<file path="src/rtl/map_rom_arbiter.sv">
// map_rom_arbiter: shares the 8x8 map ROM between the player,
// raycaster and minimap requesters with in-order read return.
module map_rom_arbiter #(
  parameter int ADDR_W     = 6,
  parameter int DATA_W     = 2,
  parameter int ROM_LAT    = 1,
  parameter int STARVE_MAX = 4
) (
  input  logic              clk,
  input  logic              rst,
  input  logic              p_req,
  input  logic [ADDR_W-1:0] p_addr,
  output logic              p_gnt,
  output logic              p_rvalid,
  output logic [DATA_W-1:0] p_rdata,
  input  logic              r_req,
  input  logic [ADDR_W-1:0] r_addr,
  output logic              r_gnt,
  output logic              r_rvalid,
  output logic [DATA_W-1:0] r_rdata,
  input  logic              m_req,
  input  logic [ADDR_W-1:0] m_addr,
  output logic              m_gnt,
  output logic              m_rvalid,
  output logic [DATA_W-1:0] m_rdata,
  output logic [ADDR_W-1:0] rom_addr,
  output logic              rom_en,
  input  logic [DATA_W-1:0] rom_data
);

  localparam int CW = $clog2(STARVE_MAX + 1);
  localparam int PD = ROM_LAT + 1;

  localparam logic [1:0] ID_P = 2'd0;
  localparam logic [1:0] ID_R = 2'd1;
  localparam logic [1:0] ID_M = 2'd2;

  localparam logic [CW-1:0] SMAX = CW'(STARVE_MAX);
  localparam logic [CW-1:0] ONE  = CW'(1);

  logic [CW-1:0]      r_cnt;
  logic [CW-1:0]      m_cnt;
  logic               ptr_m;
  logic               sr;
  logic               sm;
  logic               g_p;
  logic               g_r;
  logic               g_m;
  logic               xfer;
  logic [ADDR_W-1:0]  sel_addr;
  logic [1:0]         sel_id;
  logic [PD-1:0]      tag_v;
  logic [PD-1:0][1:0] tag_id;
  logic               p_hit;
  logic               r_hit;
  logic               m_hit;
  logic [DATA_W-1:0]  p_hold;
  logic [DATA_W-1:0]  r_hold;
  logic [DATA_W-1:0]  m_hold;

  assign sr = r_req && (r_cnt == SMAX);
  assign sm = m_req && (m_cnt == SMAX);

  // Pick one winner: starved 1/2 first, then player, then RR.
  always_comb begin
    g_p = 1'b0;
    g_r = 1'b0;
    g_m = 1'b0;
    if (!rst) begin
      if (sr && sm) begin
        g_r = !ptr_m;
        g_m = ptr_m;
      end else if (sr) begin
        g_r = 1'b1;
      end else if (sm) begin
        g_m = 1'b1;
      end else if (p_req) begin
        g_p = 1'b1;
      end else if (r_req && m_req) begin
        g_r = !ptr_m;
        g_m = ptr_m;
      end else if (r_req) begin
        g_r = 1'b1;
      end else if (m_req) begin
        g_m = 1'b1;
      end
    end
  end

  assign p_gnt = g_p;
  assign r_gnt = g_r;
  assign m_gnt = g_m;
  assign xfer  = g_p || g_r || g_m;

  // Route the winning address and its owner id to the issue stage.
  always_comb begin
    sel_addr = p_addr;
    sel_id   = ID_P;
    if (g_r) begin
      sel_addr = r_addr;
      sel_id   = ID_R;
    end else if (g_m) begin
      sel_addr = m_addr;
      sel_id   = ID_M;
    end
  end

  // RR pointer flips after every port 1/2 grant.
  always_ff @(posedge clk or posedge rst) begin
    if (rst) begin
      ptr_m <= 1'b0;
    end else if (g_r) begin
      ptr_m <= 1'b1;
    end else if (g_m) begin
      ptr_m <= 1'b0;
    end
  end

  // Raycaster starvation count, saturating.
  always_ff @(posedge clk or posedge rst) begin
    if (rst) begin
      r_cnt <= '0;
    end else if (!r_req || g_r) begin
      r_cnt <= '0;
    end else if (r_cnt != SMAX) begin
      r_cnt <= r_cnt + ONE;
    end
  end

  // Minimap starvation count, saturating.
  always_ff @(posedge clk or posedge rst) begin
    if (rst) begin
      m_cnt <= '0;
    end else if (!m_req || g_m) begin
      m_cnt <= '0;
    end else if (m_cnt != SMAX) begin
      m_cnt <= m_cnt + ONE;
    end
  end

  // Register the ROM request; address holds when idle.
  always_ff @(posedge clk or posedge rst) begin
    if (rst) begin
      rom_addr <= '0;
      rom_en   <= 1'b0;
    end else begin
      rom_en <= xfer;
      if (xfer) begin
        rom_addr <= sel_addr;
      end
    end
  end

  // Owner tags ride alongside the ROM access, in order.
  always_ff @(posedge clk or posedge rst) begin
    if (rst) begin
      tag_v  <= '0;
      tag_id <= '0;
    end else begin
      tag_v  <= {tag_v[PD-2:0], xfer};
      tag_id <= {tag_id[PD-2:0], sel_id};
    end
  end

  assign p_hit = tag_v[PD-1] && (tag_id[PD-1] == ID_P);
  assign r_hit = tag_v[PD-1] && (tag_id[PD-1] == ID_R);
  assign m_hit = tag_v[PD-1] && (tag_id[PD-1] == ID_M);

  // Keep each port's last returned cell for idle cycles.
  always_ff @(posedge clk or posedge rst) begin
    if (rst) begin
      p_hold <= '0;
      r_hold <= '0;
      m_hold <= '0;
    end else begin
      if (p_hit) p_hold <= rom_data;
      if (r_hit) r_hold <= rom_data;
      if (m_hit) m_hold <= rom_data;
    end
  end

  assign p_rvalid = p_hit;
  assign r_rvalid = r_hit;
  assign m_rvalid = m_hit;
  assign p_rdata  = p_hit ? rom_data : p_hold;
  assign r_rdata  = r_hit ? rom_data : r_hold;
  assign m_rdata  = m_hit ? rom_data : m_hold;

endmodule

</file>
<file path="config.mk">
export PLATFORM = asap7
export DESIGN_NAME = map_rom_arbiter
export DESIGN_NICKNAME = d
export VERILOG_FILES = /design/src/rtl/map_rom_arbiter.sv
export SDC_FILE = /design/constraint.sdc
export NUM_CORES = 1
export LEC_CHECK = 0
export ABC_CLOCK_PERIOD_IN_PS = 1120
export BUFFER_PORTS_ARGS = -buffer_cell BUFx2_ASAP7_75t_R
export CAP_MARGIN = 25
export CORE_UTILIZATION = 57
export CORNER = WC
export CTS_BUF_LIST = BUFx4_ASAP7_75t_R BUFx8_ASAP7_75t_R
export CTS_CLUSTER_DIAMETER = 20
export DETAILED_ROUTE_END_ITERATION = 12
export PLACE_DENSITY = 0.85
export RECOVER_POWER = 100
export SYNTH_ARGS = -nofsm -noshare
export SYNTH_HDL_FRONTEND = slang
export SYNTH_SLANG_ARGS = --single-unit
</file>
<file path="constraint.sdc">
# times in ps, capacitances in fF
create_clock -name clk -period 1120 [get_ports clk]
set_input_delay 168 -clock clk [delete_from_list [all_inputs] [get_ports clk]]
set_output_delay 168 -clock clk [all_outputs]
set_load 1 [all_outputs]
</file>
## Word-level counts from Yosys, hierarchy flattened

Cells that the tools add are included.

| word-level totals | value |
|---|---|
| bits in latches | 0 |
| memory bits (read-only) | 0 |
| output and inout port bits | 19 |
| flip-flop bits (word level) | 26 |
| RAM bits | 0 |
| word-level logic and storage cells | 70 |
| memories kept | 0 |

| cells by class | value |
|---|---|
| $lt $le $gt $ge | 0 |
| shifts and indexed selects | 0 |
| multiply operators | 0 |
| multiplexer cells | 33 |
| reductions and logical operators | 18 |
| bitwise gates (word level) | 0 |
| divide/modulo/power cells | 0 |
| equal/unequal tests | 6 |
| add/sub/neg operators | 2 |

Operators by type and width:

| cell | count |
|---|---|
| two-way mux 1 bit | 22 |
| two-way mux 3 bit | 4 |
| two-way mux 6 bit | 2 |
| two-way mux 2 bit | 5 |
| logical AND 1 bit | 7 |
| adder 3 x 1 -> 3 bit, second input constant | 2 |
| equality test 3 bit, second input constant | 2 |
| != test 3 bit, second input constant | 2 |
| nonzero test 2 bit | 3 |
| logical OR 1 bit | 4 |
| logical NOT 1 bit | 3 |
| equality test 2 x 1 -> 1 bit, second input constant | 1 |
| equality test 2 bit, second input constant | 1 |
| logical NOT 2 bit | 1 |

## Longest topological paths before layout

Gate-level depths: netlist (run 1).

| depth | value |
|---|---|
| word-level depth | 10 |
| depth in mapped cells | 7 |

## Worst setup path before layout (run 1)

No wires, ideal clock.

| timing path | value |
|---|---|
| path type | input -> output |
| from | in r_req |
| to | out m_gnt |
| cell stages on the path | 4 |
| arrival time | 359.5 ps |
| path slack | 592.5 ps |
| path through | INVx1 -> OR4x1 -> AO22x1 -> AND2x2 |

| between the ends | value |
|---|---|
| longest elaborated chain between the ends | 7 |
| elaborated cells on any way between the ends | 10 |

Ends and longest elaborated chain:

| what | line | RTL |
|---|---|---|
| from (decl) | 16 | `input logic r_req,` |
| two-way mux 1 bit / logical AND 1 bit (equally long branches) | 82, 79 |  |
| two-way mux 1 bit | 79 | `end else if (r_req && m_req) begin` |
| two-way mux 1 bit | 77 | `end else if (p_req) begin` |
| two-way mux 1 bit | 75 | `end else if (sm) begin` |
| two-way mux 1 bit | 73 | `end else if (sr) begin` |
| two-way mux 1 bit * | 70 | `if (sr && sm) begin` |
| two-way mux 1 bit * | 69 | `if (!rst) begin` |
| to (decl) | 23 | `output logic m_gnt,` |

Mark *: on every way between the ends. The rest lies on a longest branch, timed or not.

## Worst setup path after layout (run 1)

| timing path | value |
|---|---|
| from | in rst |
| to | out p_gnt |

| between the ends | value |
|---|---|
| longest elaborated chain between the ends | 1 |

Ends and longest elaborated chain:

| what | line | RTL |
|---|---|---|
| from (decl) | 10 | `input logic rst,` |
| two-way mux 1 bit | 69 |  |
| to (decl) | 13 | `output logic p_gnt,` |

No other way between the ends.

==> parameters.txt, run 1 <==
Parameter                              Value

Timing
  Final number of hold-violating endpoints ... 0
  Worst setup slack after layout ... a little under 400 ps
  Count of final setup violators ... 0
  Worst slew margin relative to its limit ... -26.7%
  Setup TNS after final layout ... 0 ps
  Setup repair after global routing missed its margin ... no
  Final clock period utilization by the worst path ... 65.2%
  Achievable frequency ... between 1000 and 1500 MHz
  Number of pins exceeding their max-slew limit in the final report ... 36
  Final critical-path required period ... between 700 and 800 ps
  Worst Max-Slew Pin Slew ... 405 ps
  Worst-case clock skew ... between 3 and 4 ps

Clock network
  Clock slew at the register clock pins of the worst setup and hold paths ... 37 ps
  Buffers from clock root to sink, at most ... 2
  Latest clock arrival within the worst-skew pair ... 75 ps
  Maximum level of the CTS H-tree ... 1
  Cell chosen for the clock root ... BUFx4
  Clock tree from TritonCTS ... done
  Sinks on Clock Net ... 25
  Number of cells upsized or downsized after cts ... 0
  # hold bufs at CTS ... 0
  Post-CTS Setup Inserts ... 0
  CTS Buf Count ... 3

Route
  Routed WL per cell ... around 1.5 um
  Detailed-route vias per instance ... 6.19
  DR pass1 iterations ... 4
  DRC violations left ... 0
  Wire length after detailed routing ... around 330 um
  Routed Antenna Nets ... 0
  DRT iter0 DRCs ... 68
  Via Count ... 1324

Worst setup path
  Startpoint kind of the worst setup timing path ... input port
  Cell breakdown of the critical path ... BUFx2, INVx1, AND4x1, BUFx2
  Endpoint class of the critical path ... output port
  Most Frequent Cell on Critical Path ... BUFx2
  Max FO, Critical Path ... 35
  Worst reg2reg setup slack ... 647 ps
  Highest cell delay on the worst timing path ... 169 ps
  Worst setup path category ... in -> out
  Critical path arrival ... between 500 and 600 ps
  Worst path required time ... 952 ps
  Slowest stage cell, crit path ... INVx1

Floorplanning
  Vertical die dimension ... between 7 and 8 um
  Starting density of the core ... 61.2%
  Die extent in x ... around 7.5 um
  Die footprint ... about 56 um^2
  Standard-cell row count ... 19
  Number of top-level pins ... between 40 and 50
  Core outline area ... between 20 and 30 um^2

Final layout
  Post-Layout Cell Count ... ~210
  Post-layout nets ... between 200 and 250
  Antenna diode instance count ... 0
  Share of layout cells above drive strength 1 ... around a third
  Synthesis-to-finish area growth ... 31.6%

Logic synthesis
  Post-synthesis cell area ... roughly 17 um^2
  Number of unique standard cell types used by synthesis ... 22
  Average footprint of a synthesized cell ... approximately 0.16 um^2
  Register bit count reported by yosys ... 25
  Cell accounting for the most synthesized area ... DFFASRHQNx1
  Top cells by area in the synthesized netlist ... DFFASRHQNx1 (56%), INVx1 (5.9%), AO221x1 (5.2%), AO32x1 (4.1%), OA21x2 (3.6%)
  Ys Warns ... 1
  Sequential element share of the synthesized area ... 55.9%
  Area share of the leading cell type in the synthesized netlist ... 55.9%
  Post-synthesis instance total ... ~110

Run status
  Status ... complete, but fails checks
  Failing checks ... max-slew violations

Power and ir drop
  Leakage power total ... ~180 nW
  Cell area power density ... 2320 nW/um^2
  Maximum resistive drop on vdd ... around 1.5 mV

Placement
  DP Cell Count ... between 200 and 250
  Final weighted congestion of routability-driven global placement ... between 0.5 and 0.6
  Worst slack, placed ... between 400 and 500 ps
  HPWL reported at the end of detailed placement ... 268 um
  Number of I/O port buffers ... 43

Global route
  First-pass GRT wire length ... 554 um
  Pin count of the biggest net entering global routing ... 36
  Vias in the first global route ... about 1300
  GRT Resource Usage Total ... under 10%
  Remaining global-route overflow ... 0

Min path
  Worst Hold Class ... reg -> reg

Job
  Max Cap Viol ... 0
metrics by stage:
stage / hold slack [ps] / utilization (%) / cell area (um^2) / power, mW
floorplan: 67.2 / - / 18.0 / 0.0355
global placement: 67.8 / 79.5 / 22.0 / 0.0411
detailed placement: 68.6 / 79.5 / 22.0 / 0.0416
CTS: 64.6 / 81.0 / 22.4 / 0.0518
global route: 68.4 / 80.5 / 22.3 / 0.0534
finish: 64.0 / 80.5 / 22.3 / 0.0516
synth_stat cells:
master,n
OR4x1,1
AOI21x1,1
AND4x1,5
NOR2x1,2
AO221x1,6
AND3x1,4
DFFASRHQNx1,25
AO32x1,6
OA211x2,2
AO22x1,1
AND2x2,1
OA21x2,6
OAI21x1,2
AO21x1,5
OR3x1,6
BUFx2,3
TIEHIx1,1
NAND2x1,4
XOR2x2,2
INVx1,23
NOR3x2,1
NAND2x2,1
power by group:
part	switching, mW	internal (mW)	total [mW]
Sequential	0.00220	0.0220	0.0242
Combinational	0.00760	0.00898	0.0167
Clock	0.00564	0.00503	0.0107
Total	0.0154	0.0360	0.0516
worst paths after layout:
kind / startpoint / to / cells after the start
setup / recovery: rst / p_gnt / 4
hold / removal: tag_id[1]$_DFF_PP0_ / tag_id[3]$_DFF_PP0_ / 1
setup reg to reg: r_cnt[0]$_DFFE_PP0P_ / rom_addr[0]$_DFFE_PP0P_ / 6
hold reg to reg: tag_id[1]$_DFF_PP0_ / tag_id[3]$_DFF_PP0_ / 1
max in group asynchronous: rst / rom_addr[2]$_DFFE_PP0P_ / 2
min in group asynchronous: rst / m_cnt[0]$_DFFE_PP0P_ / 2
cell type report:
class	count	area (um^2)
flip-flops and latches	25	9.48
tie cells	25	1.09
multi-input cells	56	6.07
repair buffers	43	3.13
well taps	38	1.11
fillers	136	5.41
clock buffers	4	0.408
inverters	23	1.01
cells by family (layout without fill, tap and decap cells):
family | Yosys count | after routing | share of synthesized area (%)
AOI/OAI and AO/OA | 29 | 29 | 19.7
buffers and inverters | 26 | 70 | 7.23
DFF | 25 | 25 | 55.9
xor gates and xnor gates | 2 | 2 | 1.89
other | 1 | 25 | 0.258
and+or+nand+nor | 25 | 25 | 15.0
metal layers:
metal	GRT usage, %	vias to the layer above	wire [um]
M1	-	486	-
M2	15.4	692	105
M3	14.4	125	159
M4	4.64	21	50
M5	3.03	0	14
M6	0	0	0
M7	0	-	0
placed cells by master, fill, tap and decap left out, types with 4 or more instances in the layout:
| cell | n |
|---|---|
| AND4x1 | 5 |
| TIEHIx1 | 25 |
| AO32x1 | 6 |
| NAND2x1 | 4 |
| INVx1 | 23 |
| OA21x2 | 6 |
| BUFx2 | 43 |
| AO21x1 | 5 |
| AO221x1 | 6 |
| DFFASRHQNx1 | 25 |
| AND3x1 | 4 |
| BUFx4 | 4 |
| OR3x1 | 6 |
registers in the layout, summed over array words and instances, names as in the netlist:
signal    count
m_cnt         3
m_hold        2
p_hold        2
ptr_m         1
r_cnt         3
r_hold        2
rom_addr      6
tag_id        4
tag_v         2
critical path, delay by kind of cell:
kind | cells | cell delay, ps
buffers and inverters | 3 | 243
AND/OR/NAND/NOR | 1 | 136
No activity file was read; power rests on OpenSTA's default activity.
==> run 2, diff against run 1 <==
--- a/config.mk
+++ b/config.mk
@@ -5,15 +5,15 @@
 export SDC_FILE = /design/constraint.sdc
 export NUM_CORES = 1
 export LEC_CHECK = 0
-export ABC_CLOCK_PERIOD_IN_PS = 1120
+export ABC_CLOCK_PERIOD_IN_PS = 660
 export BUFFER_PORTS_ARGS = -buffer_cell BUFx2_ASAP7_75t_R
 export CAP_MARGIN = 25
-export CORE_UTILIZATION = 57
+export CORE_UTILIZATION = 47
 export CORNER = WC
 export CTS_BUF_LIST = BUFx4_ASAP7_75t_R BUFx8_ASAP7_75t_R
 export CTS_CLUSTER_DIAMETER = 20
 export DETAILED_ROUTE_END_ITERATION = 12
-export PLACE_DENSITY = 0.85
+export PLACE_DENSITY = 0.75
 export RECOVER_POWER = 100
 export SYNTH_ARGS = -nofsm -noshare
 export SYNTH_HDL_FRONTEND = slang
==> constraint.sdc (replaced) <==
# times in ps, capacitances in fF
create_clock -name clk -period 660 [get_ports clk]
set_input_delay 99 -clock clk [delete_from_list [all_inputs] [get_ports clk]]
set_output_delay 99 -clock clk [all_outputs]
set_load 1 [all_outputs]
==> run 2 against run 1 <==
Compared with the run above: the run now ends clean; core utilization is 14 points lower; critical path depth increased by 1; routed wire length shrank 2.4%; global-route usage decreased by 1.1 points; final cell count up 2.3%; total power increased by 68%; clock power grew 66%; flip-flop and latch count is the same; sequential share of layout area fell by 0.33 points; register-to-register slack worse by 460 ps; sequential power increased by 69%.
==> parameters.txt, run 2 (synthesis results as in run 1) <==
Parameter                              Value

Route
  DRT iter0 DRCs ... 55 (-19%)
  Routed WL per cell ... 1.47 um (-4.7%)
  DR pass1 iterations ... 4 (unchanged)
  Routed Antenna Nets ... 0 (unchanged)
  Via Count ... 1248 (-5.7%)
  Routed wl M3 ... 147 um (-7.5%)
  M4 layer wire length in the routed design ... 51 um (+2.0%)
  DRT M2 WL ... 107 um (+1.9%)
  DRC violations left ... 0 (unchanged)
  Wire length after detailed routing ... 321 um (-2.4%)
  Detailed-route vias per instance ... 5.70 (-7.9%)

Min path
  Startpoint of the worst hold path ... r_req
  Min-Delay Path Depth ... 2 (+1)
  End point of the most critical hold path ... r_cnt[0]$_DFFE_PP0P_
  Worst Hold Class ... in -> reg

Global route
  Pin count of the biggest net entering global routing ... 20 (-44%)
  First-pass GRT wire length ... 544 um (-1.8%)
  GRT Resource Usage Total ... 6.46% (-1.1 points)
  Remaining global-route overflow ... 0 (unchanged)
  Vias in the first global route ... 1280 (+0.31%)

Clock network
  Maximum level of the CTS H-tree ... 1 (unchanged)
  Number of cells upsized or downsized after cts ... 0 (unchanged)
  Latest clock arrival within the worst-skew pair ... 77 ps (+2 ps)
  CTS Buf Count ... 3 (unchanged)
  Buffers from clock root to sink, at most ... 2 (unchanged)
  Cell chosen for the clock root ... BUFx4
  # hold bufs at CTS ... 0 (unchanged)
  Clock slew at the register clock pins of the worst setup and hold paths ... 40 ps (+3 ps)
  Post-CTS Setup Inserts ... 0 (unchanged)
  Sinks on Clock Net ... 25 (unchanged)
  Clock tree from TritonCTS ... done

Worst setup path
  Critical path arrival ... 456 ps (-107 ps)
  Startpoint kind of the worst setup timing path ... register
  Endpoint of the most critical register-to-register path ... rom_addr[0]$_DFFE_PP0P_
  Startpoint of the most critical setup path ... r_cnt[0]$_DFFE_PP0P_
  Slowest stage cell, crit path ... DFFASRHQNx1
  Worst reg2reg setup slack ... 186 ps (-461 ps)
  R2R cell count ... 6 (unchanged)
  Crit Reg-Reg Startpoint ... r_cnt[0]$_DFFE_PP0P_
  Highest cell delay on the worst timing path ... 127 ps (-42 ps)
  Max FO, Critical Path ... 7 (-80%)
  Cell breakdown of the critical path ... NAND2x2, OR4x1, AO22x1, AND2x2, BUFx2
  Endpoint class of the critical path ... output port
  Worst setup path category ... reg -> out
  Worst path required time ... 561 ps (-391 ps)

Timing
  Setup TNS after final layout ... 0 ps (unchanged)
  Worst slew margin relative to its limit ... 36.6% (+63 points)
  Final clock period utilization by the worst path ... between 80% and 90%
  Worst-case clock skew ... 4.26 ps (+0.687 ps)
  Achievable frequency ... ~1800 MHz
  Final number of hold-violating endpoints ... 0 (unchanged)
  Worst Max-Slew Pin Slew ... 203 ps (-202 ps)
  Number of pins exceeding their max-slew limit in the final report ... 0 (-100%)
  Fin Hold WS ... 44.3 ps (-19.6 ps)
  Count of final setup violators ... 0 (unchanged)
  Final critical-path required period ... around 550 ps
  Setup repair after global routing missed its margin ... no

Final layout
  Synthesis-to-finish area growth ... 32.6%
  Core utilization of the finished layout ... 66.7% (-14 points)
  Post-layout nets ... 203 (+0.50%)
  Top Registers ... rom_addr (6), tag_id (4)
  Highest-count cells in the layout ignoring fill and taps ... BUFx2 (44), DFFASRHQNx1 (25), TIEHIx1 (25)
  Largest Register ... rom_addr
  Number of flip-flops in the largest register ... 6 (unchanged)
  Most common cell after layout, fill and taps aside ... BUFx2
  Antenna diode instance count ... 0 (unchanged)
  Share of layout cells above drive strength 1 ... 33.9% (+0.38 points)

Power and ir drop
  Overall power consumption ... 0.0869 mW (+68%)
  Leakage power total ... 185 nW (+0.38%)
  Maximum resistive drop on vdd ... 1.32 mV (-13%)
  Cell area power density ... 3870 nW/um^2 (+67%)

Placement
  Number of I/O port buffers ... 43 (unchanged)
  Final weighted congestion of routability-driven global placement ... 0.558 (+3.4%)
  HPWL reported at the end of detailed placement ... 259 um (-3.2%)

Floorplanning
  Starting density of the core ... 50.3% (-11 points)
  Die footprint ... 64.0 um^2 (+15%)
  Core outline area ... 33.7 um^2 (+22%)
  Standard-cell row count ... 21 (+2)
  Number of top-level pins ... 44 (unchanged)
  Vertical die dimension ... 8.00 um (+7.4%)
  Die extent in x ... 8.00 um (+7.4%)

Job
  Max Cap Viol ... 0 (unchanged)

Run status
  Status ... finished clean
-- run 2: cell types whose count changed in the layout (fill, tap and decap cells not counted), sizes merged --
cell	delta
INV	+1
-- run 2: final cells by class --
type,instances,area (um^2)
well taps,42,1.22
repair buffers,44,3.21
fillers,172,11.2
clock inverters,1,0.0875
flip-flops and latches,25,9.48
tie cells,25,1.09
multi-input cells,56,6.07
inverters,23,1.01
clock buffers,3,0.306
-- run 2: worst max path at each step --
stage                                       to  slack, ps
after detailed placement                 m_gnt        183
after global placement                   m_gnt        188
after CTS                                m_gnt        100
after floorplan           m_cnt[0]$_DFFE_PP0P_        234
after global routing                     m_gnt         93
final                                    m_gnt        105
-- run 2: where the power goes --
| group | internal [mW] | switching, mW |
|---|---|---|
| Sequential | 0.0372 | 0.00371 |
| Combinational | 0.0153 | 0.0128 |
| Clock | 0.00707 | 0.0107 |
-- run 2: critical path: cells and delay by family, from the launching register on --
| kind | cells | cell delay [ps] |
|---|---|---|
| AO/OA/AOI/OAI | 1 | 66 |
| buffers and inverters | 1 | 36 |
| flip-flops | 1 | 127 |
| AND/OR/NAND/NOR | 3 | 149 |
-- run 2: metrics by stage --
stage / area, um^2 / setup WS [ps] / std cells
5_1_grt: 22.5 / 93.4 / 219
4_1_cts: 22.6 / 100 / 219
2_1_floorplan: 18.0 / 234 / 132
6_report: 22.5 / 105 / 219
3_5_place_dp: 22.2 / 183 / 215
3_3_place_gp: 22.2 / 188 / 215
-- run 2: routing by layer --
metal	part of all wire (%)	track usage, %	vias up
M3	46	12.3	97
M1	-	-	488
M4	16	4.34	15
M2	33	12.9	648
M5	4.4	2.44	0
M7	0	0	-
M6	0	0	0
